===== src/rtl/dilithium_sign_sequencer.sv =====
// Sequencer that drives one Dilithium core through a complete SIGN operation.
// It reads the key, message and seed words from a shared word-addressed operand RAM, streams
// them to the core in the order the core variant expects, then writes the z/h/c result words
// back into RAM.
//
// Ports:
//   clk, rst_n                  clock, asynchronous active-low reset
//   go_i, msg_len_i             start pulse and message length in bytes (sampled on accept)
//   busy_o, done_o, err_o       status: busy level, done pulse, rejected-go pulse
//   rd_en_o, rd_addr_o          RAM read port; data returns on rd_data_i one cycle later
//   wr_en_o, wr_addr_o,         RAM write port for the unloaded result words
//   wr_data_o
//   core_rst_o, core_start_o,   core control: reset, start pulse, constant mode
//   core_mode_o
//   core_valid_o, core_ready_i, core input stream
//   core_data_o
//   core_valid_i, core_ready_o, core output stream
//   core_data_i
module dilithium_sign_sequencer #(
    parameter int unsigned W          = 64,
    parameter int unsigned HIGH_PERF  = 1,
    parameter int unsigned ADDR_W     = 12,
    parameter logic [1:0]  MODE       = 2'd2,
    parameter int unsigned SEED_WORDS = 4,
    parameter int unsigned S1_WORDS   = 52,
    parameter int unsigned S2_WORDS   = 56,
    parameter int unsigned T0_WORDS   = 208,
    parameter int unsigned Z_WORDS    = 288,
    parameter int unsigned H_WORDS    = 11,
    parameter int unsigned MSG_MAX    = 64
) (
    input  logic              clk,
    input  logic              rst_n,
    input  logic              go_i,
    input  logic [W-1:0]      msg_len_i,
    output logic              busy_o,
    output logic              done_o,
    output logic              err_o,
    output logic              rd_en_o,
    output logic [ADDR_W-1:0] rd_addr_o,
    input  logic [W-1:0]      rd_data_i,
    output logic              wr_en_o,
    output logic [ADDR_W-1:0] wr_addr_o,
    output logic [W-1:0]      wr_data_o,
    output logic              core_rst_o,
    output logic              core_start_o,
    output logic [1:0]        core_mode_o,
    output logic              core_valid_o,
    input  logic              core_ready_i,
    output logic [W-1:0]      core_data_o,
    input  logic              core_valid_i,
    output logic              core_ready_o,
    input  logic [W-1:0]      core_data_i
);

    localparam int unsigned Bpw    = W / 8;
    localparam int unsigned OffRho = 0;
    localparam int unsigned OffK   = SEED_WORDS;
    localparam int unsigned OffTr  = 2 * SEED_WORDS;
    localparam int unsigned OffS1  = 3 * SEED_WORDS;
    localparam int unsigned OffS2  = OffS1 + S1_WORDS;
    localparam int unsigned OffT0  = OffS2 + S2_WORDS;
    localparam int unsigned OffMsg = OffT0 + T0_WORDS;
    localparam int unsigned OffZ   = OffMsg + MSG_MAX;
    localparam int unsigned OffH   = OffZ + Z_WORDS;
    localparam int unsigned OffC   = OffH + H_WORDS;

    typedef enum logic [2:0] {StIdle, StCrst, StStart, StLoad, StDrain, StUnload, StDone} state_e;
    typedef enum logic [3:0] {
        SecRho, SecK, SecTr, SecS1, SecS2, SecT0, SecMlen, SecMsg, SecZ, SecH, SecC
    } sec_e;

    function automatic sec_e load_sec(input logic [2:0] idx);
        sec_e s;
        if (HIGH_PERF != 0) begin
            case (idx)
                3'd0:    s = SecRho;
                3'd1:    s = SecMlen;
                3'd2:    s = SecTr;
                3'd3:    s = SecMsg;
                3'd4:    s = SecK;
                3'd5:    s = SecS1;
                3'd6:    s = SecS2;
                default: s = SecT0;
            endcase
        end else begin
            case (idx)
                3'd0:    s = SecRho;
                3'd1:    s = SecK;
                3'd2:    s = SecTr;
                3'd3:    s = SecS1;
                3'd4:    s = SecS2;
                3'd5:    s = SecT0;
                3'd6:    s = SecMlen;
                default: s = SecMsg;
            endcase
        end
        return s;
    endfunction

    function automatic sec_e unload_sec(input logic [1:0] idx);
        sec_e s;
        if (HIGH_PERF != 0) begin
            case (idx)
                2'd0:    s = SecZ;
                2'd1:    s = SecH;
                default: s = SecC;
            endcase
        end else begin
            case (idx)
                2'd0:    s = SecC;
                2'd1:    s = SecZ;
                default: s = SecH;
            endcase
        end
        return s;
    endfunction

    function automatic logic [ADDR_W-1:0] sec_base(input sec_e s);
        logic [ADDR_W-1:0] b;
        case (s)
            SecRho:  b = ADDR_W'(OffRho);
            SecK:    b = ADDR_W'(OffK);
            SecTr:   b = ADDR_W'(OffTr);
            SecS1:   b = ADDR_W'(OffS1);
            SecS2:   b = ADDR_W'(OffS2);
            SecT0:   b = ADDR_W'(OffT0);
            SecMsg:  b = ADDR_W'(OffMsg);
            SecZ:    b = ADDR_W'(OffZ);
            SecH:    b = ADDR_W'(OffH);
            SecC:    b = ADDR_W'(OffC);
            default: b = '0;
        endcase
        return b;
    endfunction

    function automatic logic [ADDR_W-1:0] sec_len(input sec_e s, input logic [ADDR_W-1:0] mw);
        logic [ADDR_W-1:0] l;
        case (s)
            SecS1:   l = ADDR_W'(S1_WORDS);
            SecS2:   l = ADDR_W'(S2_WORDS);
            SecT0:   l = ADDR_W'(T0_WORDS);
            SecMlen: l = ADDR_W'(1);
            SecMsg:  l = mw;
            SecZ:    l = ADDR_W'(Z_WORDS);
            SecH:    l = ADDR_W'(H_WORDS);
            default: l = ADDR_W'(SEED_WORDS);
        endcase
        return l;
    endfunction

    state_e              r_state;
    logic                r_busy, r_done, r_err;
    logic                r_rd_en, r_wr_en;
    logic [ADDR_W-1:0]   r_rd_addr, r_wr_addr;
    logic [W-1:0]        r_wr_data;
    logic                r_core_rst, r_core_start, r_core_ready;
    logic [W-1:0]        r_msg_len;
    logic [ADDR_W-1:0]   r_mw;
    logic [1:0]          r_crst_cnt;
    logic [2:0]          r_sec_idx;
    logic [1:0]          r_usec;
    logic [ADDR_W-1:0]   r_word;
    // Two-stage read pipeline: r_iss = read strobe on the port, r_iss2 = data arriving now.
    logic                r_iss, r_iss_mlen, r_iss2, r_iss2_mlen;
    logic [W-1:0]        r_fifo [2];
    logic                r_fifo_wptr, r_fifo_rptr;
    logic [1:0]          r_fifo_cnt;

    logic [W-1:0]        w_mw_q, w_mw_full;
    logic                w_go_ok;
    sec_e                w_ld_sec, w_ul_sec;
    logic [ADDR_W-1:0]   w_ld_len, w_ld_addr, w_ul_len, w_ul_addr;
    logic                w_ld_last, w_ul_last, w_can_issue, w_push, w_pop;
    logic [W-1:0]        w_push_data;

    always_comb begin
        w_mw_q    = msg_len_i / W'(Bpw);
        w_mw_full = w_mw_q + W'((msg_len_i % W'(Bpw)) != '0);
        // An empty message still occupies one word.
        if (w_mw_full == '0) begin
            w_mw_full = W'(1);
        end
        w_go_ok = (w_mw_full <= W'(MSG_MAX));
    end

    always_comb begin
        w_ld_sec    = load_sec(r_sec_idx);
        w_ld_len    = sec_len(w_ld_sec, r_mw);
        w_ld_addr   = sec_base(w_ld_sec) + r_word;
        w_ld_last   = (r_word == w_ld_len - 1'b1);
        w_ul_sec    = unload_sec(r_usec);
        w_ul_len    = sec_len(w_ul_sec, r_mw);
        w_ul_addr   = sec_base(w_ul_sec) + r_word;
        w_ul_last   = (r_word == w_ul_len - 1'b1);
        // Reserve a FIFO slot for every read in flight so the 2-entry skid never overflows.
        w_can_issue = (r_state == StLoad) &&
                      (({1'b0, r_fifo_cnt} + 3'(r_iss) + 3'(r_iss2)) < 3'd2);
        w_push      = r_iss2;
        w_push_data = r_iss2_mlen ? r_msg_len : rd_data_i;
        w_pop       = (r_fifo_cnt != 2'd0) && core_ready_i;
    end

    assign busy_o       = r_busy;
    assign done_o       = r_done;
    assign err_o        = r_err;
    assign rd_en_o      = r_rd_en;
    assign rd_addr_o    = r_rd_addr;
    assign wr_en_o      = r_wr_en;
    assign wr_addr_o    = r_wr_addr;
    assign wr_data_o    = r_wr_data;
    assign core_rst_o   = r_core_rst;
    assign core_start_o = r_core_start;
    assign core_mode_o  = MODE;
    assign core_valid_o = (r_fifo_cnt != 2'd0);
    assign core_data_o  = r_fifo[r_fifo_rptr];
    assign core_ready_o = r_core_ready;

    always_ff @(posedge clk or negedge rst_n) begin
        if (!rst_n) begin
            r_state      <= StIdle;
            r_busy       <= 1'b0;
            r_done       <= 1'b0;
            r_err        <= 1'b0;
            r_rd_en      <= 1'b0;
            r_rd_addr    <= '0;
            r_wr_en      <= 1'b0;
            r_wr_addr    <= '0;
            r_wr_data    <= '0;
            r_core_rst   <= 1'b1;
            r_core_start <= 1'b0;
            r_core_ready <= 1'b0;
            r_msg_len    <= '0;
            r_mw         <= '0;
            r_crst_cnt   <= '0;
            r_sec_idx    <= '0;
            r_usec       <= '0;
            r_word       <= '0;
            r_iss        <= 1'b0;
            r_iss_mlen   <= 1'b0;
            r_iss2       <= 1'b0;
            r_iss2_mlen  <= 1'b0;
            r_fifo[0]    <= '0;
            r_fifo[1]    <= '0;
            r_fifo_wptr  <= 1'b0;
            r_fifo_rptr  <= 1'b0;
            r_fifo_cnt   <= '0;
        end else begin
            r_err        <= 1'b0;
            r_done       <= 1'b0;
            r_core_start <= 1'b0;
            r_rd_en      <= 1'b0;
            r_wr_en      <= 1'b0;
            r_iss        <= 1'b0;
            r_iss_mlen   <= 1'b0;
            r_iss2       <= r_iss;
            r_iss2_mlen  <= r_iss_mlen;

            if (w_push) begin
                r_fifo[r_fifo_wptr] <= w_push_data;
                r_fifo_wptr         <= ~r_fifo_wptr;
            end
            if (w_pop) begin
                r_fifo_rptr <= ~r_fifo_rptr;
            end
            case ({w_push, w_pop})
                2'b10:   r_fifo_cnt <= r_fifo_cnt + 2'd1;
                2'b01:   r_fifo_cnt <= r_fifo_cnt - 2'd1;
                default: r_fifo_cnt <= r_fifo_cnt;
            endcase

            if (go_i && (r_state != StIdle)) begin
                r_err <= 1'b1;
            end

            case (r_state)
                StIdle: begin
                    if (go_i) begin
                        if (w_go_ok) begin
                            r_msg_len  <= msg_len_i;
                            r_mw       <= ADDR_W'(w_mw_full);
                            r_busy     <= 1'b1;
                            r_core_rst <= 1'b1;
                            r_crst_cnt <= '0;
                            r_state    <= StCrst;
                        end else begin
                            r_err <= 1'b1;
                        end
                    end
                end
                StCrst: begin
                    if (r_crst_cnt == 2'd3) begin
                        r_core_rst   <= 1'b0;
                        r_core_start <= 1'b1;
                        r_state      <= StStart;
                    end else begin
                        r_crst_cnt <= r_crst_cnt + 2'd1;
                    end
                end
                StStart: begin
                    r_sec_idx <= '0;
                    r_word    <= '0;
                    r_state   <= StLoad;
                end
                StLoad: begin
                    if (w_can_issue) begin
                        // MLEN travels the read pipeline without touching RAM to keep ordering.
                        r_iss      <= 1'b1;
                        r_iss_mlen <= (w_ld_sec == SecMlen);
                        r_rd_en    <= (w_ld_sec != SecMlen);
                        r_rd_addr  <= w_ld_addr;
                        if (w_ld_last) begin
                            r_word <= '0;
                            if (r_sec_idx == 3'd7) begin
                                r_state <= StDrain;
                            end else begin
                                r_sec_idx <= r_sec_idx + 3'd1;
                            end
                        end else begin
                            r_word <= r_word + 1'b1;
                        end
                    end
                end
                StDrain: begin
                    if ((r_fifo_cnt == 2'd0) && !r_iss && !r_iss2) begin
                        r_usec       <= '0;
                        r_word       <= '0;
                        r_core_ready <= 1'b1;
                        r_state      <= StUnload;
                    end
                end
                StUnload: begin
                    if (core_valid_i && r_core_ready) begin
                        r_wr_en   <= 1'b1;
                        r_wr_addr <= w_ul_addr;
                        r_wr_data <= core_data_i;
                        if (w_ul_last) begin
                            r_word <= '0;
                            if (r_usec == 2'd2) begin
                                r_core_ready <= 1'b0;
                                r_state      <= StDone;
                            end else begin
                                r_usec <= r_usec + 2'd1;
                            end
                        end else begin
                            r_word <= r_word + 1'b1;
                        end
                    end
                end
                StDone: begin
                    r_done  <= 1'b1;
                    r_busy  <= 1'b0;
                    r_state <= StIdle;
                end
                default: r_state <= StIdle;
            endcase
        end
    end

endmodule


===== config.mk =====
export PLATFORM = ihp-sg13g2
export DESIGN_NAME = dilithium_sign_sequencer
export DESIGN_NICKNAME = d
export VERILOG_FILES = /design/src/rtl/dilithium_sign_sequencer.sv
export SDC_FILE = /design/constraint.sdc
export NUM_CORES = 1
export LEC_CHECK = 0
export BUFFER_PORTS_ARGS = -buffer_cell sg13g2_buf_2
export CAP_MARGIN = 25
export CORE_UTILIZATION = 60
export CTS_BUF_LIST = sg13g2_buf_4 sg13g2_buf_8
export DETAILED_ROUTE_END_ITERATION = 7
export PLACE_DENSITY_LB_ADDON = 0.12
export SETUP_SLACK_MARGIN = 0.15
export SYNTH_ARGS = -nofsm -noshare
export SYNTH_HDL_FRONTEND = slang
export SYNTH_SLANG_ARGS = --single-unit

===== constraint.sdc =====
create_clock -name clk -period 4.8 [get_ports clk]
set_input_delay 0.24 -clock clk [delete_from_list [all_inputs] [get_ports clk]]
set_output_delay 0.24 -clock clk [all_outputs]
set_load 0.01 [all_outputs]

===== ihp-sg13g2_excerpts/config.mk =====
# Excerpt of ihp-sg13g2/config.mk
# A value set with ?= is a default, which the design's own settings replace.
export DONT_USE_CELLS += \
sg13g2_lgcp_1 \
sg13g2_sighold \
sg13g2_slgcp_1 \
sg13g2_dfrbp_2
export CORE_MARGIN ?= 17.5
export PLACE_DENSITY ?= 0.65
export MIN_ROUTING_LAYER    ?= Metal2
export MAX_ROUTING_LAYER    ?= Metal5

===== ihp-sg13g2_excerpts/tech.lef =====
# Excerpt of ihp-sg13g2/lef/sg13g2_tech.lef
LAYER Metal1
  TYPE ROUTING ;
  DIRECTION HORIZONTAL ;
  PITCH 0.42 ;
  WIDTH 0.16 ;
END Metal1
LAYER Metal2
  TYPE ROUTING ;
  DIRECTION VERTICAL ;
  PITCH 0.48 ;
  WIDTH 0.20 ;
END Metal2
LAYER Metal3
  TYPE ROUTING ;
  DIRECTION HORIZONTAL ;
  PITCH 0.42 ;
  WIDTH 0.20 ;
END Metal3
LAYER Metal4
  TYPE ROUTING ;
  DIRECTION VERTICAL ;
  PITCH 0.48 ;
  WIDTH 0.20 ;
END Metal4
LAYER Metal5
  TYPE ROUTING ;
  DIRECTION HORIZONTAL ;
  PITCH 0.42 ;
  WIDTH 0.20 ;
END Metal5
# Excerpt of ihp-sg13g2/lef/sg13g2_stdcell.lef
SITE CoreSite
  CLASS CORE ;
  SIZE 0.48 BY 3.78 ;
END CoreSite

===== ihp-sg13g2_excerpts/setRC.tcl =====
# Excerpt of ihp-sg13g2/setRC.tcl
# kohm/um and pF/um, for estimates until the routed wires are extracted.
set_layer_rc -layer Metal2 -resistance 2.53519E-03 -capacitance 1.69121E-04
set_layer_rc -layer Metal3 -resistance 1.54329E-03 -capacitance 1.82832E-04
set_layer_rc -layer Metal4 -resistance 6.31424E-04 -capacitance 1.66454E-04
set_layer_rc -layer Metal5 -resistance 6.84051E-04 -capacitance 8.57431E-05
set_wire_rc -signal -resistance 2.07259E-03 -capacitance 1.73072E-04
set_wire_rc -clock -resistance 2.48603E-03 -capacitance 1.44812E-04

===== ihp-sg13g2_excerpts/cells.lib =====
/* Excerpt of the cell library that the flow read, with its values unchanged. It holds, for a
   selection of cell families, the type with the most instances after synthesis of the first run.
   Some cells of the worst setup path after layout of the first run are included. Some of that
   path's arcs have their delay table, with only the index points near the path's slews and loads.
   Of an arc's conditions, only those that set its delay on the path are kept. Further tables are
   examples, with their first few index points only. Everything else is left out. */
/* ihp-sg13g2/lib/sg13g2_stdcell_typ_1p20V_25C.lib */
library (sg13g2_stdcell_typ_1p20V_25C) {
  delay_model : table_lookup;
  capacitive_load_unit (1,pf);
  leakage_power_unit : "1pW";
  time_unit : "1ns";
  voltage_unit : "1V";
  nom_temperature : 25;
  nom_voltage : 1.2;
  operating_conditions (sg13g2_stdcell_typ_1p20V_25C) {
    process : 1;
    temperature : 25;
    voltage : 1.2;
  }
  lu_table_template (TIMING_DELAY_7x7ds1) {
    variable_1 : input_net_transition;
    variable_2 : total_output_net_capacitance;
  }
  power_lut_template (passive_POWER_7x1ds1) {
    variable_1 : input_transition_time;
  }
  cell (sg13g2_a21oi_1) {
    area : 9.072;
    cell_leakage_power : 114.477;
    pin (Y) {
      direction : "output";
      function : "!((A1*A2)+B1)";
    }
    pin (A1) {
      direction : "input";
      capacitance : 0.00301392;
    }
    pin (A2) {
      direction : "input";
      capacitance : 0.00304949;
    }
    pin (B1) {
      direction : "input";
      capacitance : 0.00287829;
    }
  }
  cell (sg13g2_buf_1) {
    area : 7.2576;
    pin (X) {
      direction : "output";
      function : "A";
      timing () {
        related_pin : "A";
        timing_sense : positive_unate;
        timing_type : combinational;
        cell_rise (TIMING_DELAY_7x7ds1) {
          index_1 ("0.0966, 0.174, 0.3294");
          index_2 ("0.0234, 0.039, 0.0648");
          values ( \
            "0.149228, 0.192875, 0.26469", \
            "0.170779, 0.214343, 0.286279", \
            "0.202704, 0.246186, 0.317797" \
          );
        }
      }
    }
    pin (A) {
      direction : "input";
      capacitance : 0.00226339;
    }
  }
  cell (sg13g2_dfrbpq_1) {
    area : 48.9888;
    cell_leakage_power : 510.516;
    pin (Q) {
      direction : "output";
      function : "IQ";
    }
    pin (CLK) {
      direction : "input";
      capacitance : 0.00276968;
      internal_power () {
        rise_power (passive_POWER_7x1ds1) {
          index_1 ("0.0186, 0.0966, 0.174");
          values ( \
            "0.0110468, 0.0106605, 0.0106869" \
          );
        }
      }
    }
    pin (D) {
      direction : "input";
      capacitance : 0.00141962;
    }
    pin (RESET_B) {
      direction : "input";
      capacitance : 0.00508666;
    }
    ff (IQ,IQN) {
      clear : "RESET_B'";
      clocked_on : "CLK";
      next_state : "D";
    }
  }
  cell (sg13g2_mux2_1) {
    area : 18.144;
    cell_leakage_power : 246.339;
    pin (X) {
      direction : "output";
      function : "(!S*A0)+(S*A1)";
      timing () {
        related_pin : "S";
        timing_sense : positive_unate;
        timing_type : combinational;
        when : "(!A0 * A1)";
        cell_rise (TIMING_DELAY_7x7ds1) {
          index_1 ("0.0966, 0.174");
          index_2 ("0.001, 0.0234, 0.039");
          values ( \
            "0.113414, 0.183284, 0.227079", \
            "0.136715, 0.207691, 0.251577" \
          );
        }
      }
    }
    pin (A0) {
      direction : "input";
      capacitance : 0.00278055;
    }
    pin (A1) {
      direction : "input";
      capacitance : 0.00288461;
    }
    pin (S) {
      direction : "input";
      capacitance : 0.00505031;
    }
  }
  cell (sg13g2_nand4_1) {
    area : 10.8864;
    pin (Y) {
      direction : "output";
      function : "!(A*B*C*D)";
      timing () {
        related_pin : "D";
        timing_sense : negative_unate;
        timing_type : combinational;
        cell_fall (TIMING_DELAY_7x7ds1) {
          index_1 ("0.0966, 0.174, 0.3294, 0.6408");
          index_2 ("0.001, 0.0234, 0.039");
          values ( \
            "0.108794, 0.289985, 0.412895", \
            "0.1265, 0.313436, 0.436884", \
            "0.15249, 0.354015, 0.480567", \
            "0.187634, 0.422377, 0.557601" \
          );
        }
      }
    }
    pin (A) {
      direction : "input";
      capacitance : 0.00287103;
    }
    pin (B) {
      direction : "input";
      capacitance : 0.00301034;
    }
    pin (C) {
      direction : "input";
      capacitance : 0.00302907;
    }
    pin (D) {
      direction : "input";
      capacitance : 0.00299934;
    }
  }
  cell (sg13g2_nor3_2) {
    area : 16.3296;
    pin (Y) {
      direction : "output";
      function : "!(A+B+C)";
      timing () {
        related_pin : "A";
        timing_sense : negative_unate;
        timing_type : combinational;
        cell_rise (TIMING_DELAY_7x7ds1) {
          index_1 ("0.0966, 0.174, 0.3294");
          index_2 ("0.001, 0.0468");
          values ( \
            "0.0948904, 0.301871", \
            "0.109775, 0.323608", \
            "0.128533, 0.362803" \
          );
        }
      }
    }
    pin (A) {
      direction : "input";
      capacitance : 0.00575969;
    }
    pin (B) {
      direction : "input";
      capacitance : 0.0057518;
    }
    pin (C) {
      direction : "input";
      capacitance : 0.00557185;
    }
  }
  cell (sg13g2_o21ai_1) {
    area : 9.072;
    cell_leakage_power : 126.64;
    pin (Y) {
      direction : "output";
      function : "!((A1+A2)*B1)";
    }
    pin (A1) {
      direction : "input";
      capacitance : 0.00337155;
    }
    pin (A2) {
      direction : "input";
      capacitance : 0.0033406;
    }
    pin (B1) {
      direction : "input";
      capacitance : 0.00320963;
    }
  }
}

After elaboration in Yosys (flattened, before gate mapping):

Memories as Yosys holds them, arrays and structs flattened.
Cells that the tools add are included.

* ROM bits: 320
* flip-flop bits (word level): 330
* memories kept: 2
* input port bits: 197
* output and inout port bits: 163

Memory list
* (name not given): depth 16, width 10, read ports 1, clocked after memory_dff 0, wr ports 0, line 121 `case (s)`
* (name not given): depth 16, width 10, read ports 1, clocked after memory_dff 0, wr ports 0, line 121

* order comparisons: 5
* mux-type cells: 68
* equality and inequality tests: 48
* reductions and logical operators: 34
* $add $sub $neg: 13
* bitwise operators: 4

Operators by type and width (number)
* $mux W64: 5
* $pmux W12 S7: 2
* $bwmux W128: 1
* $demux W64 S1: 1
* $le A64 B7 Y1 const B: 1
* $logic_not A64 Y1: 1
* $reduce_bool A64 Y1: 1
* $add A61 B1 Y62: 1
* $mux W62: 1
* $mux W12: 5
* $pmux W12 S4: 1
* $mux W3: 13
* $eq A4 B3 Y1 const B: 8
* $add A12 B12 Y12: 2
* $eq A12 B12 Y1: 2
* $ne A2 B2 Y1 const B: 12
* $sub A12 B1 Y12 const B: 2
* $mux W1: 22
* $eq A3 B3 Y1 const B: 7
* $pmux W3 S7: 1
* $pmux W3 S6: 1
* $eq A4 B4 Y1 const B: 4
* $pmux W2 S2: 4
* $reduce_and A4 Y1: 4
* other kinds (32): 70

Depth between registers and ports, before layout:

Gate-level depths: netlist of the first run.

* word-level depth: 9
* mapped depth: 14

Least setup slack after synthesis of the first run:

Ideal clock, no wire load.

* path type: input to register
* from: input port msg_len_i[7]
* to: register r_mw[6]
* data required time: 4.678 ns
* path buffers: 4
* setup slack: 3.067 ns
* data arrival time: 1.611 ns
* library setup time: 0.122 ns
* cell stages on the path: 12
* cell sequence: buf_8 > nand4_1 > nor4_2 > nand4_1 > mux2_1 > o21ai_1 > nand4_1 > buf_4 > nor2_2 > buf_8 > buf_16 > mux2_1

* cells in the longest elaborated chain, start to end: 5

RTL lines
* start: declaration: line 35 `input logic [W-1:0] msg_len_i,`
* $add A61 B1 Y62 *: line 179 `w_mw_full = w_mw_q + W'((msg_len_i % W'(Bpw)) != '0);`
* $logic_not A64 Y1: line 181 `if (w_mw_full == '0) begin`
* $mux W62 *: line 181
* $le A64 B7 Y1: line 184 `w_go_ok = (w_mw_full <= W'(MSG_MAX));`
* $reduce_and A3 Y1 (no source line)
* end signal: assignment: line 281 `r_mw <= ADDR_W'(w_mw_full);`
* end: declaration: line 159 `logic [ADDR_W-1:0] r_mw;`

Every way passes the cells marked *; elsewhere a longest branch is shown, timed or not.
A chain may end at the register's enable or synchronous reset.

Final worst setup path of the first run:

* from: input port msg_len_i[7]
* to: register r_msg_len[30]

* cells in the longest elaborated chain, start to end: 5

RTL lines
* $add A61 B1 Y62 *: line 179
* $logic_not A64 Y1: line 181
* $mux W62 *: line 181
* $le A64 B7 Y1 *: line 184
* $reduce_and A3 Y1 (no source line) *
* end signal: assignment: line 280 `r_msg_len <= msg_len_i;`
* end: declaration: line 158 `logic [W-1:0] r_msg_len;`

Marked as above.

Cells and area after synthesis of the first run, for the excerpt's cell types:

Instances and area
* dfrbpq_1: number 330, area 16166.3 um2
* a21oi_1: number 170, area 1542.2 um2
* mux2_1: number 154, area 2794.2 um2
* o21ai_1: number 135, area 1224.7 um2
* buf_1: number 98, area 711.2 um2
* nand4_1: number 28, area 304.8 um2
* nor3_2: number 3, area 49.0 um2
* types not in the excerpt (29): number 645, area 6008.8 um2
* all cells: number 1563, area 28801.3 um2

Slew, load and delay along the final worst setup path of the first run:

With extracted wires. A load is pins plus wire; the timer also models wire resistance, so a delay can differ from the table's value at that load.

* path type: input to register
* input arrival: 0.2400 ns

Arc by arc
* buf_2: arc A->X, edges rise->rise, wire delay to the input 0.0001 ns, input transition 0.0002 ns, load 0.0271 pF, cell delay 0.0868 ns
* nand4_1: arc B->Y, edges rise->fall, wire delay to the input 0.0005 ns, input transition 0.0641 ns, load 0.0068 pF, cell delay 0.1335 ns
* nor4_2: arc D->Y, edges fall->rise, wire delay to the input 0.0001 ns, input transition 0.1139 ns, load 0.0176 pF, cell delay 0.1922 ns
* nand4_1: arc D->Y, edges rise->fall, wire delay to the input 0.0003 ns, input transition 0.2057 ns, load 0.0176 pF, cell delay 0.2721 ns
* nor3_2: arc A->Y, edges fall->rise, wire delay to the input 0.0002 ns, input transition 0.2262 ns, load 0.0078 pF, cell delay 0.1487 ns
* mux2_1: arc S->X, edges rise->rise, wire delay to the input 0.0001 ns, input transition 0.1017 ns, load 0.0081 pF, cell delay 0.1370 ns
* nand4_1: arc B->Y, edges rise->fall, wire delay to the input 0.0001 ns, input transition 0.0523 ns, load 0.0275 pF, cell delay 0.2950 ns
* nor2_2: arc A->Y, edges fall->rise, wire delay to the input 0.0004 ns, input transition 0.3224 ns, load 0.0188 pF, cell delay 0.1742 ns
* buf_1: arc A->X, edges rise->rise, wire delay to the input 0.0002 ns, input transition 0.1305 ns, load 0.0416 pF, cell delay 0.2092 ns
* buf_1: arc A->X, edges rise->rise, wire delay to the input 0.0006 ns, input transition 0.1748 ns, load 0.0385 pF, cell delay 0.2128 ns
* buf_1: arc A->X, edges rise->rise, wire delay to the input 0.0006 ns, input transition 0.1626 ns, load 0.0410 pF, cell delay 0.2165 ns
* buf_1: arc A->X, edges rise->rise, wire delay to the input 0.0007 ns, input transition 0.1727 ns, load 0.0372 pF, cell delay 0.2084 ns
* nor2b_1: arc A->Y, edges rise->fall, wire delay to the input 0.0007 ns, input transition 0.1572 ns, load 0.0051 pF, cell delay 0.0692 ns

* data arrival time: 2.6004 ns
* data required time: 4.9656 ns
* setup slack: 2.3653 ns

==> results of run 1 <==
[cell families (layout without fill, tap and decap cells)]
kind of cell	after synthesis	in the layout	share of synthesized area, %
DFF	330	330	56.13
muxes	154	154	9.702
buffers and inverters	159	635	4.498
AOI/OAI and AO/OA	336	336	10.94
and+or+nand+nor	533	533	16.21
xor gates and xnor gates	49	49	2.469
other	2	2	0.05040
[final cells by class]
cell class / instances / share of cell area (%)
inverter: 39 / 0.6313
clock inverter: 2 / 0.04856
clock buffer: 57 / 3.998
timing repair buffer: 537 / 13.52
multi-input combinational: 1072 / 33.68
tie: 2 / 0.04317
sequential: 330 / 48.08
[report_power, final]
group,internal [W],switching [W]
combinational,0.000982,0.00127
sequential,0.00456,0.000228
clock,0.000876,0.000678
[registers in the layout (all words and copies together) (netlist names), 2 cells and up]
signal,cells
r_crst_cnt,2
r_fifo,128
r_fifo_cnt,2
r_msg_len,64
r_mw,12
r_sec_idx,3
r_state,3
r_usec,2
r_word,12
rd_addr_o,12
wr_addr_o,12
wr_data_o,64
[layout by cell type, fill, tap and decap left out, drive strengths merged]
master	instances
a21o	8
a21oi	171
a221oi	8
a22oi	14
and2	14
and3	6
and4	8
buf	594
dfrbpq	330
inv	41
mux2	154
nand2	119
nand2b	14
nand3	19
nand3b	10
nand4	28
nor2	123
nor2b	127
nor3	27
nor4	16
o21ai	135
or2	12
or3	6
or4	4
tiehi	1
tielo	1
xnor2	42
xor2	7
[critical path: stages]
cell     delay, ns
buf_2         0.09
nand4_1       0.13
nor4_2        0.19
nand4_1       0.27
nor3_2        0.15
mux2_1        0.14
nand4_1       0.30
nor2_2        0.17
buf_1         0.21
buf_1         0.21
buf_1         0.22
buf_1         0.21
nor2b_1       0.07
[per-layer routing]
layer / track usage (%) / part of all wire, % / vias up
Metal5: 0 / 0.099 / -
Metal2: 30.47 / 53 / 6046
Metal1: - / - / 6574
Metal3: 18.85 / 44 / 315
Metal4: 0.1744 / 2.8 / 9
[synth_stat cells, types with 7 or more instances]
cell	instances
nor4_1	14
nor3_1	24
mux2_1	154
xor2_1	7
a21o_1	8
nor2_1	122
a221oi_1	8
nand2b_1	14
or2_1	12
nand3_1	19
dfrbpq_1	330
a21oi_1	170
nand2_1	119
inv_1	39
and4_1	8
nand3b_1	10
nor2b_1	127
o21ai_1	135
xnor2_1	42
nand4_1	28
and2_1	14
buf_1	98
a22oi_1	14
buf_2	10
[worst max path at each step]
stage / endpoint / cells after the start
after floorplan: r_mw[6] / 12
after global placement: r_msg_len[34] / 13
after detailed placement: r_msg_len[62] / 13
after CTS: r_msg_len[30] / 13
after global routing: r_msg_len[30] / 13
final: r_msg_len[30] / 13
[metrics by stage]
step / utilization [%] / setup WS [ns] / std cells
after floorplan: - / 3.067 / 1563
after global placement: 68.57 / 2.241 / 1980
after detailed placement: 68.57 / 2.057 / 1980
after CTS: 71.46 / 2.355 / 2039
after global routing: 71.46 / 2.089 / 2039
final: 71.46 / 2.365 / 2039
==> metrics.csv, run 1 <==
stage,metric,value,unit
clock_network,clockRootBuffer,buf_8,
clock_network,clk_latency,0.30,ns
sta,slew_headroom,86.45,%
detailed_routing,drc_errors,0,
sta,min_period_over_period,50.72,%
hold_path,holdPathEnd,wr_data_o[50],
clock_network,postCtsHoldBufs,0,
sta,fin_crit,2.435,ns
worst_setup_path,start_kind,input pin,
sta,setup_viol_count_final,0,
global_routing,grt.overflow.total,0,
floorplan,row_count,57,
floorplan,taps,0,
floorplan,coreArea,0.04706,mm^2
worst_setup_path,r2r-end,r_sec_idx[1],
synthesis,synth-seq-cells,330,
synthesis,netlist.area_leader.share,56.13,%
clock_network,cts_made_buffers,51,
synthesis,avgSynthCellArea,18.43,um^2
detailed_routing,antenna_left,0,
worst_setup_path,arrival,2.60,ns
detailed_routing,vias,12944,
outcome,status,completed,
worst_setup_path,critPathMaxFanout,8,
power_and_ir_drop,power_leakage,1050,nW
sta,drv_fanout,0,
final_layout,n_fill_cell,2147,
final_layout,register_area,0.01617,mm^2
synthesis,ys.flop_type,dfrbpq_1,
global_routing,track_usage,12.07,%
sta,worst_slew_pin_slew,0.3398,ns
placed_design,gp_congestion,0.6227,
sta,fin_skew,0.01775,ns
synthesis,synth_area_leader_cell,dfrbpq_1,
worst_setup_path,worst_ep_required_time,4.97,ns
placed_design,io_buffers,357,
clock_network,post-cts-setup-buffers,0,
detailed_routing,drtPass1Iterations,5,
final_layout,drive_gt1_share,20.75,%
hold_path,worstHoldStart,core_data_i[50],
detailed_routing,routed_wl,60340,um
floorplan,fp.dieH,254.1,um
sta,rsz0062_at_grt,false,
hold_path,hold_path_depth,2,
placed_design,dpl-instance-area,0.03227,mm^2
clock_network,cts_max_path_buffers,3,
sta,slew_viol_final,0,
synthesis,syn_area,0.02880,mm^2
worst_setup_path,ff2ff_setup_slack,2.49,ns
sta,hold_viol_final,0,
clock_network,cts_resized,0,
final_layout,nNetsFinal,2230,
clock_network,cts_tree,done,
floorplan,io_pins,360,
sta,setup_tns,0,ns
worst_setup_path,crit_path_end_kind,flop,
synthesis,synth_cells,1563,
synthesis,syn-num-nets,1760,
final_layout,multi_input_area,0.01133,mm^2
sta,holdWs,0.1372,ns
clock_network,clkSinkCount,330,
worst_setup_path,r2r_cells,11,
synthesis,synth_area_leaders,"dfrbpq_1, mux2_1, a21oi_1, o21ai_1, nor2b_1",
global_routing,antenna_found_initial,0,
worst_setup_path,cp-startpoint,msg_len_i[7],
detailed_routing,wl_metal4,1718,um
hold_path,worstHoldPathType,in -> reg,
run,cap_violations,0,
worst_setup_path,crit_type,in -> reg,
detailed_routing,via_per_inst,6.348,
power_and_ir_drop,p_total,0.008596,W
global_routing,grt_pass1_vias,13278,
detailed_routing,wl_per_cell,29.59,um
detailed_routing,dr_wl_metal3,26650,um
floorplan,initial_core_util,61.21,%
power_and_ir_drop,peakVddDrop,3006,uV
clock_network,htreeDepth,3,
clock_network,cts.clk_slew.worst_paths,0.03,ns
worst_setup_path,r2r_start,r_sec_idx[0],
floorplan,die-area,0.06456,mm^2
final_layout,n_antenna_cell,0,
final_layout,areaGrowthSynthToFinish,16.75,%
detailed_routing,wl_metal2,31900,um
final_layout,fin_area,0.03363,mm^2
detailed_routing,drt_iter0_markers,706,
global_routing,grt_pass1_wl,92970,um
power_and_ir_drop,power_density,255.6,mW/mm^2
sta,clock.fmax,0.4107,GHz
global_routing,grt_max_degree,9,
synthesis,ys_seq_area_share,56.13,%
placed_design,dp_hpwl,48440,um
floorplan,die_w,254.1,um
synthesis,yosysUniqueCellTypes,36,
synthesis,ys_warn_count,1,
No activity file was read; power rests on OpenSTA's default activity.
==> inputs of run 2 (changes only) <==
--- a/config.mk
+++ b/config.mk
@@ -7,7 +7,7 @@
 export LEC_CHECK = 0
 export BUFFER_PORTS_ARGS = -buffer_cell sg13g2_buf_2
 export CAP_MARGIN = 25
-export CORE_UTILIZATION = 60
+export CORE_UTILIZATION = 51
 export CTS_BUF_LIST = sg13g2_buf_4 sg13g2_buf_8
 export DETAILED_ROUTE_END_ITERATION = 7
 export PLACE_DENSITY_LB_ADDON = 0.12
==> constraint.sdc (replaced) <==
create_clock -name clk -period 2.2 [get_ports clk]
set_input_delay 0.11 -clock clk [delete_from_list [all_inputs] [get_ports clk]]
set_output_delay 0.11 -clock clk [all_outputs]
set_load 0.01 [all_outputs]
==> metrics.csv, run 2 (synthesis gave the netlist of run 1 again) <==
stage,metric,value,unit
outcome,status,completed,
placed_design,dp_cells,2007,
sta,clock.fmax,0.5256,GHz
worst_setup_path,crit_buf_inv,2,
detailed_routing,drc_errors,0,
clock_network,cts_made_buffers,51,
worst_setup_path,crit_path_end_kind,flop,
clock_network,clk_latency,0.30,ns
global_routing,grtUsagemetal3,17.16,%
sta,slew_headroom,83.35,%
floorplan,coreArea,0.05557,mm^2
worst_setup_path,worst_ep_required_time,2.37,ns
hold_path,hold_path_depth,3,
sta,min_period_over_period,86.48,%
final_layout,largest_register_ffs,128,
worst_setup_path,arrival,2.07,ns
power_and_ir_drop,peakVddDrop,7570,uV
final_layout,n_fill_cell,2750,
clock_network,clockRootBuffer,buf_8,
final_layout,drive_gt1_share,21.08,%
global_routing,grt_pass1_vias,13656,
placed_design,io_buffers,357,
worst_setup_path,crit_chain,nor2b_1 > buf_1 > and4_1 > and3_1 > or3_1 > and3_1 > nand4_1 > buf_1 > or3_1 > a22oi_1,
sta,fin_crit,1.903,ns
floorplan,die_w,272.6,um
clock_network,cts_max_path_buffers,3,
detailed_routing,drtPass1Iterations,4,
sta,drv_fanout,0,
run,cap_violations,0,
worst_setup_path,crit_type,reg -> reg,
final_layout,n_antenna_cell,0,
sta,setup_tns,0,ns
worst_setup_path,r2r_cells,10,
final_layout,layout_common_cells,"buf_2, dfrbpq_1, buf_1",
floorplan,taps,0,
final_layout,final_common_cell,buf_2,
detailed_routing,antenna_left,0,
detailed_routing,dr_wl_metal3,28360,um
global_routing,track_usage,10.68,%
sta,fin_skew,0.01380,ns
detailed_routing,wl_metal4,1683,um
final_layout,register_area,0.01617,mm^2
clock_network,cts_tree,done,
worst_setup_path,start_kind,flop,
global_routing,antenna_found_initial,0,
global_routing,busiest_layer,Metal2,
global_routing,grt.overflow.total,0,
detailed_routing,vias,13180,
placed_design,gp_congestion,0.6139,
hold_path,worstHoldPathType,in -> reg,
final_layout,top_register,r_fifo,
floorplan,initial_core_util,51.83,%
worst_setup_path,critPathTopFamily,simple AND/OR/NAND/NOR gates,
worst_setup_path,cp.depth,10,
detailed_routing,wl_metal2,33310,um
clock_network,htreeDepth,3,
global_routing,grt_pass1_wl,94800,um
sta,hold_viol_final,0,
detailed_routing,via_per_inst,6.188,
clock_network,cts.clk_slew.worst_paths,0.03,ns
detailed_routing,wl_per_cell,29.74,um
worst_setup_path,slowest_delay,0.27,ns
floorplan,io_pins,360,
sta,worst_slew_pin_slew,0.4174,ns
clock_network,clkSinkCount,330,
final_layout,fin_cells,2130,
floorplan,fp.dieH,272.6,um
global_routing,use_metal2,26.41,%
placed_design,dp_hpwl,49190,um
detailed_routing,routed_wl,63350,um
sta,slew_viol_final,0,
placed_design,place_ws,0.1078,ns
sta,rsz0062_at_grt,false,
final_layout,multi_input_area,0.01134,mm^2
final_layout,fin_area,0.03505,mm^2
floorplan,die-area,0.07433,mm^2
power_and_ir_drop,power_leakage,1520,nW
global_routing,grt_max_degree,9,
floorplan,row_count,62,
detailed_routing,drt_iter0_markers,720,
worst_setup_path,ff2ff_setup_slack,0.30,ns
sta,setup_viol_count_final,0,
worst_setup_path,critPathMaxFanout,8,
power_and_ir_drop,power_density,540.5,mW/mm^2
worst_setup_path,cp_slowest_cell,dfrbpq_1,
global_routing,grt_util_metal4,0.005767,%
placed_design,dpl-instance-area,0.03260,mm^2
sta,setup_slack,0.2975,ns
final_layout,nNetsFinal,2322,
final_layout,areaGrowthSynthToFinish,21.68,%
[run 2: cell types whose count changed in the layout (fill, tap and decap cells not counted)]
cell,before,now
buf_1,179,182
buf_2,358,372
buf_4,0,5
buf_8,57,62
dlygate4sd3_1,0,65
inv_1,40,39
inv_4,1,0
inv_8,0,1
nand2b_1,14,13
nand2b_2,0,1
nor4_1,14,13
nor4_2,2,3
[run 2: path summary, 6_finish.rpt]
check                              from            end
setup / recovery           r_sec_idx[1]   r_sec_idx[1]
hold / removal             core_ready_i    r_fifo_rptr
setup reg to reg           r_sec_idx[1]   r_sec_idx[1]
hold reg to reg              r_iss_mlen    r_iss2_mlen
max in group asynchronous         rst_n     r_fifo[65]
min in group asynchronous         rst_n  wr_data_o[60]
[run 2: power by group]
part           total (W)  switching (W)  internal, W
clock            0.00342        0.00151      0.00191
sequential        0.0104       0.000498      0.00995
combinational    0.00507        0.00282      0.00225
[run 2: area by class of cell]
class	count	share of cell area (%)
Multi-Input combinational cell	1072	32.36
Tie cell	2	0.04142
Inverter	39	0.6057
Clock inverter	1	0.05177
Sequential cell	330	46.13
Clock buffer	57	3.836
Timing Repair Buffer	629	16.97
[run 2: per-stage QoR]
step                utilization [%]  power, W  hold WS (ns)
finish                        63.06   0.01894       0.02497
global route                  63.06   0.01983      0.001845
CTS                           62.86   0.01899     0.0003168
detailed placement            58.67   0.01553        0.1870
global placement              58.67   0.01542        0.1848
floorplan                         -   0.01347        0.1836
[run 2: layer usage]
| layer | up-vias | share of wire [%] |
|---|---|---|
| Metal5 | - | 0 |
| Metal4 | 0 | 2.7 |
| Metal3 | 274 | 45 |
| Metal2 | 6149 | 53 |
| Metal1 | 6757 | - |
[run 2: worst reg2reg max path, stage delays in order (launching register included)]
cell and delay (ns):
dfrbpq_1 0.27, nor2b_1 0.22, buf_1 0.18, and4_1 0.22, and3_1 0.15, or3_1 0.10, and3_1 0.12, nand4_1 0.10
buf_1 0.18, or3_1 0.16, a22oi_1 0.07
[run 2: repair_timing]
item,in CTS,in global routing
setup buffers,0,0
gates resized for setup,0,2
hold endpoints to repair,59,6
hold buffers,59,6
setup endpoints to repair,0,8
==> inputs of run 3 (changes only) <==
--- a/config.mk
+++ b/config.mk
@@ -11,6 +11,7 @@
 export CTS_BUF_LIST = sg13g2_buf_4 sg13g2_buf_8
 export DETAILED_ROUTE_END_ITERATION = 7
 export PLACE_DENSITY_LB_ADDON = 0.12
+export RECOVER_POWER = 50
 export SETUP_SLACK_MARGIN = 0.15
 export SYNTH_ARGS = -nofsm -noshare
 export SYNTH_HDL_FRONTEND = slang
==> metrics.csv, run 3 (synthesis gave the netlist of run 1 again) <==
stage,metric,value,unit
clock_network,clkSinkCount,330,
global_routing,grt_pass1_vias,13656,
detailed_routing,drc_errors,0,
run,cap_violations,0,
worst_setup_path,start_kind,flop,
detailed_routing,vias,13124,
global_routing,grt.overflow.total,0,
worst_setup_path,r2r_start,r_sec_idx[1],
detailed_routing,wl_per_cell,29.65,um
detailed_routing,via_per_inst,6.162,
power_and_ir_drop,power_leakage,1518,nW
floorplan,die-area,0.07433,mm^2
worst_setup_path,r2r_cells,10,
final_layout,fin_cells,2130,
sta,fin_crit,1.877,ns
detailed_routing,routed_wl,63150,um
hold_path,hold_path_depth,3,
worst_setup_path,critPathMaxFanout,8,
global_routing,track_usage,10.68,%
final_layout,areaGrowthSynthToFinish,20.95,%
clock_network,clk_latency,0.30,ns
power_and_ir_drop,power_density,543.0,mW/mm^2
clock_network,cts_tree,done,
worst_setup_path,crit_path_end_kind,flop,
global_routing,grt_max_degree,9,
placed_design,gp_congestion,0.6139,
final_layout,final_core_util,62.68,%
sta,clock.fmax,0.5329,GHz
sta,min_period_over_period,85.30,%
detailed_routing,drt_iter0_markers,737,
clock_network,cts_made_buffers,51,
sta,worst_slew_pin_slew,0.4147,ns
worst_setup_path,crit_type,reg -> reg,
final_layout,drive_gt1_share,16.15,%
floorplan,taps,0,
hold_path,holdPathEnd,r_fifo_rptr,
final_layout,nNetsFinal,2322,
sta,rsz0062_at_grt,false,
placed_design,io_buffers,357,
worst_setup_path,r2r-end,r_sec_idx[1],
floorplan,coreArea,0.05557,mm^2
global_routing,antenna_found_initial,0,
clock_network,clockRootBuffer,buf_8,
worst_setup_path,arrival,2.04,ns
final_layout,n_antenna_cell,0,
detailed_routing,drtPass1Iterations,4,
clock_network,htreeDepth,3,
sta,setup_viol_count_final,0,
sta,slew_viol_final,0,
floorplan,fp.dieH,272.6,um
hold_path,worstHoldPathType,in -> reg,
sta,setup_tns,0,ns
worst_setup_path,ff2ff_setup_slack,0.32,ns
final_layout,fin_area,0.03483,mm^2
sta,fin_skew,0.01311,ns
final_layout,n_fill_cell,2801,
placed_design,dpl-instance-area,0.03260,mm^2
floorplan,io_pins,360,
sta,slew_headroom,83.46,%
clock_network,cts.clk_slew.worst_paths,0.03,ns
floorplan,row_count,62,
global_routing,grt_pass1_wl,94800,um
final_layout,largest_register_ffs,128,
clock_network,cts_max_path_buffers,3,
placed_design,dp_cells,2007,
detailed_routing,antenna_left,0,
final_layout,top_register,r_fifo,
sta,drv_fanout,0,
placed_design,dp_hpwl,49190,um
final_layout,layout_common_cells,"dfrbpq_1, buf_1, buf_2",
sta,hold_viol_final,0,
floorplan,die_w,272.6,um
worst_setup_path,worst_ep_required_time,2.37,ns
floorplan,initial_core_util,51.83,%
final_layout,final_common_cell,dfrbpq_1,
hold_path,worstHoldStart,core_ready_i,
power_and_ir_drop,peakVddDrop,7566,uV
outcome,status,completed,
run 3: cell types whose count changed in the layout (fill, tap and decap cells not counted):
cell | before | now
buf_1 | 182 | 287
buf_2 | 372 | 269
buf_4 | 5 | 4
buf_8 | 62 | 61
run 3: per-layer routing:
metal	vias to the layer above	part of all wire (%)	GRT usage, %	wire length [um]
Metal1	6753	-	-	-
Metal2	6105	53	26.41	33310
Metal3	264	45	17.16	28230
Metal4	2	2.5	0.005767	1593
Metal5	-	0.019	0	12
run 3: power by group:
part	switching (W)	internal, W
combinational	0.00282	0.00223
clock	0.00151	0.00191
sequential	0.000498	0.00995
run 3: through the flow:
stage / worst slack [ns] / hold slack [ns] / power, W
finish: 0.3234 / 0.02523 / 0.01892
global route: 0.1634 / 0.001845 / 0.01981
CTS: 0.2734 / 0.0003168 / 0.01899
detailed placement: 0.1078 / 0.1870 / 0.01553
global placement: 0.2208 / 0.1848 / 0.01542
floorplan: 0.5967 / 0.1836 / 0.01347
run 3: repair_timing:
action,4_1_cts,5_1_grt
hold endpoints to repair,59,6
hold buffers,59,6
gates resized for setup,0,2
setup buffers,0,0
endpoints found under the setup margin,0,8
run 3: final cells by class:
cell class	instances	area, um^2	area share [%]
multi-input cells	1072	11340	32.56
tie cells	2	14.52	0.04167
repair buffers	629	5737	16.47
flip-flops and latches	330	16170	46.41
clock buffers	57	1344	3.860
clock inverters	1	18.14	0.05209
inverters	39	212.3	0.6094
run 3: worst max-delay path: stages (launching register included):
cell and delay (ns):
dfrbpq_1 0.27, nor2b_1 0.21, buf_1 0.17, and4_1 0.21, and3_1 0.15, or3_1 0.10, and3_1 0.12, nand4_1 0.10
buf_1 0.18, or3_1 0.16, a22oi_1 0.07
run 3: worst max path at each step:
stage / start / to / slack [ns] / cells past startpoint
floorplan: msg_len_i[7] / r_mw[6] / 0.60 / 12
global placement: msg_len_i[7] / r_mw[10] / 0.22 / 11
detailed placement: msg_len_i[7] / r_mw[7] / 0.11 / 11
CTS: r_mw[0] / r_word[9] / 0.27 / 10
global route: r_sec_idx[1] / rd_addr_o[10] / 0.16 / 10
finish: r_sec_idx[1] / r_sec_idx[1] / 0.32 / 10
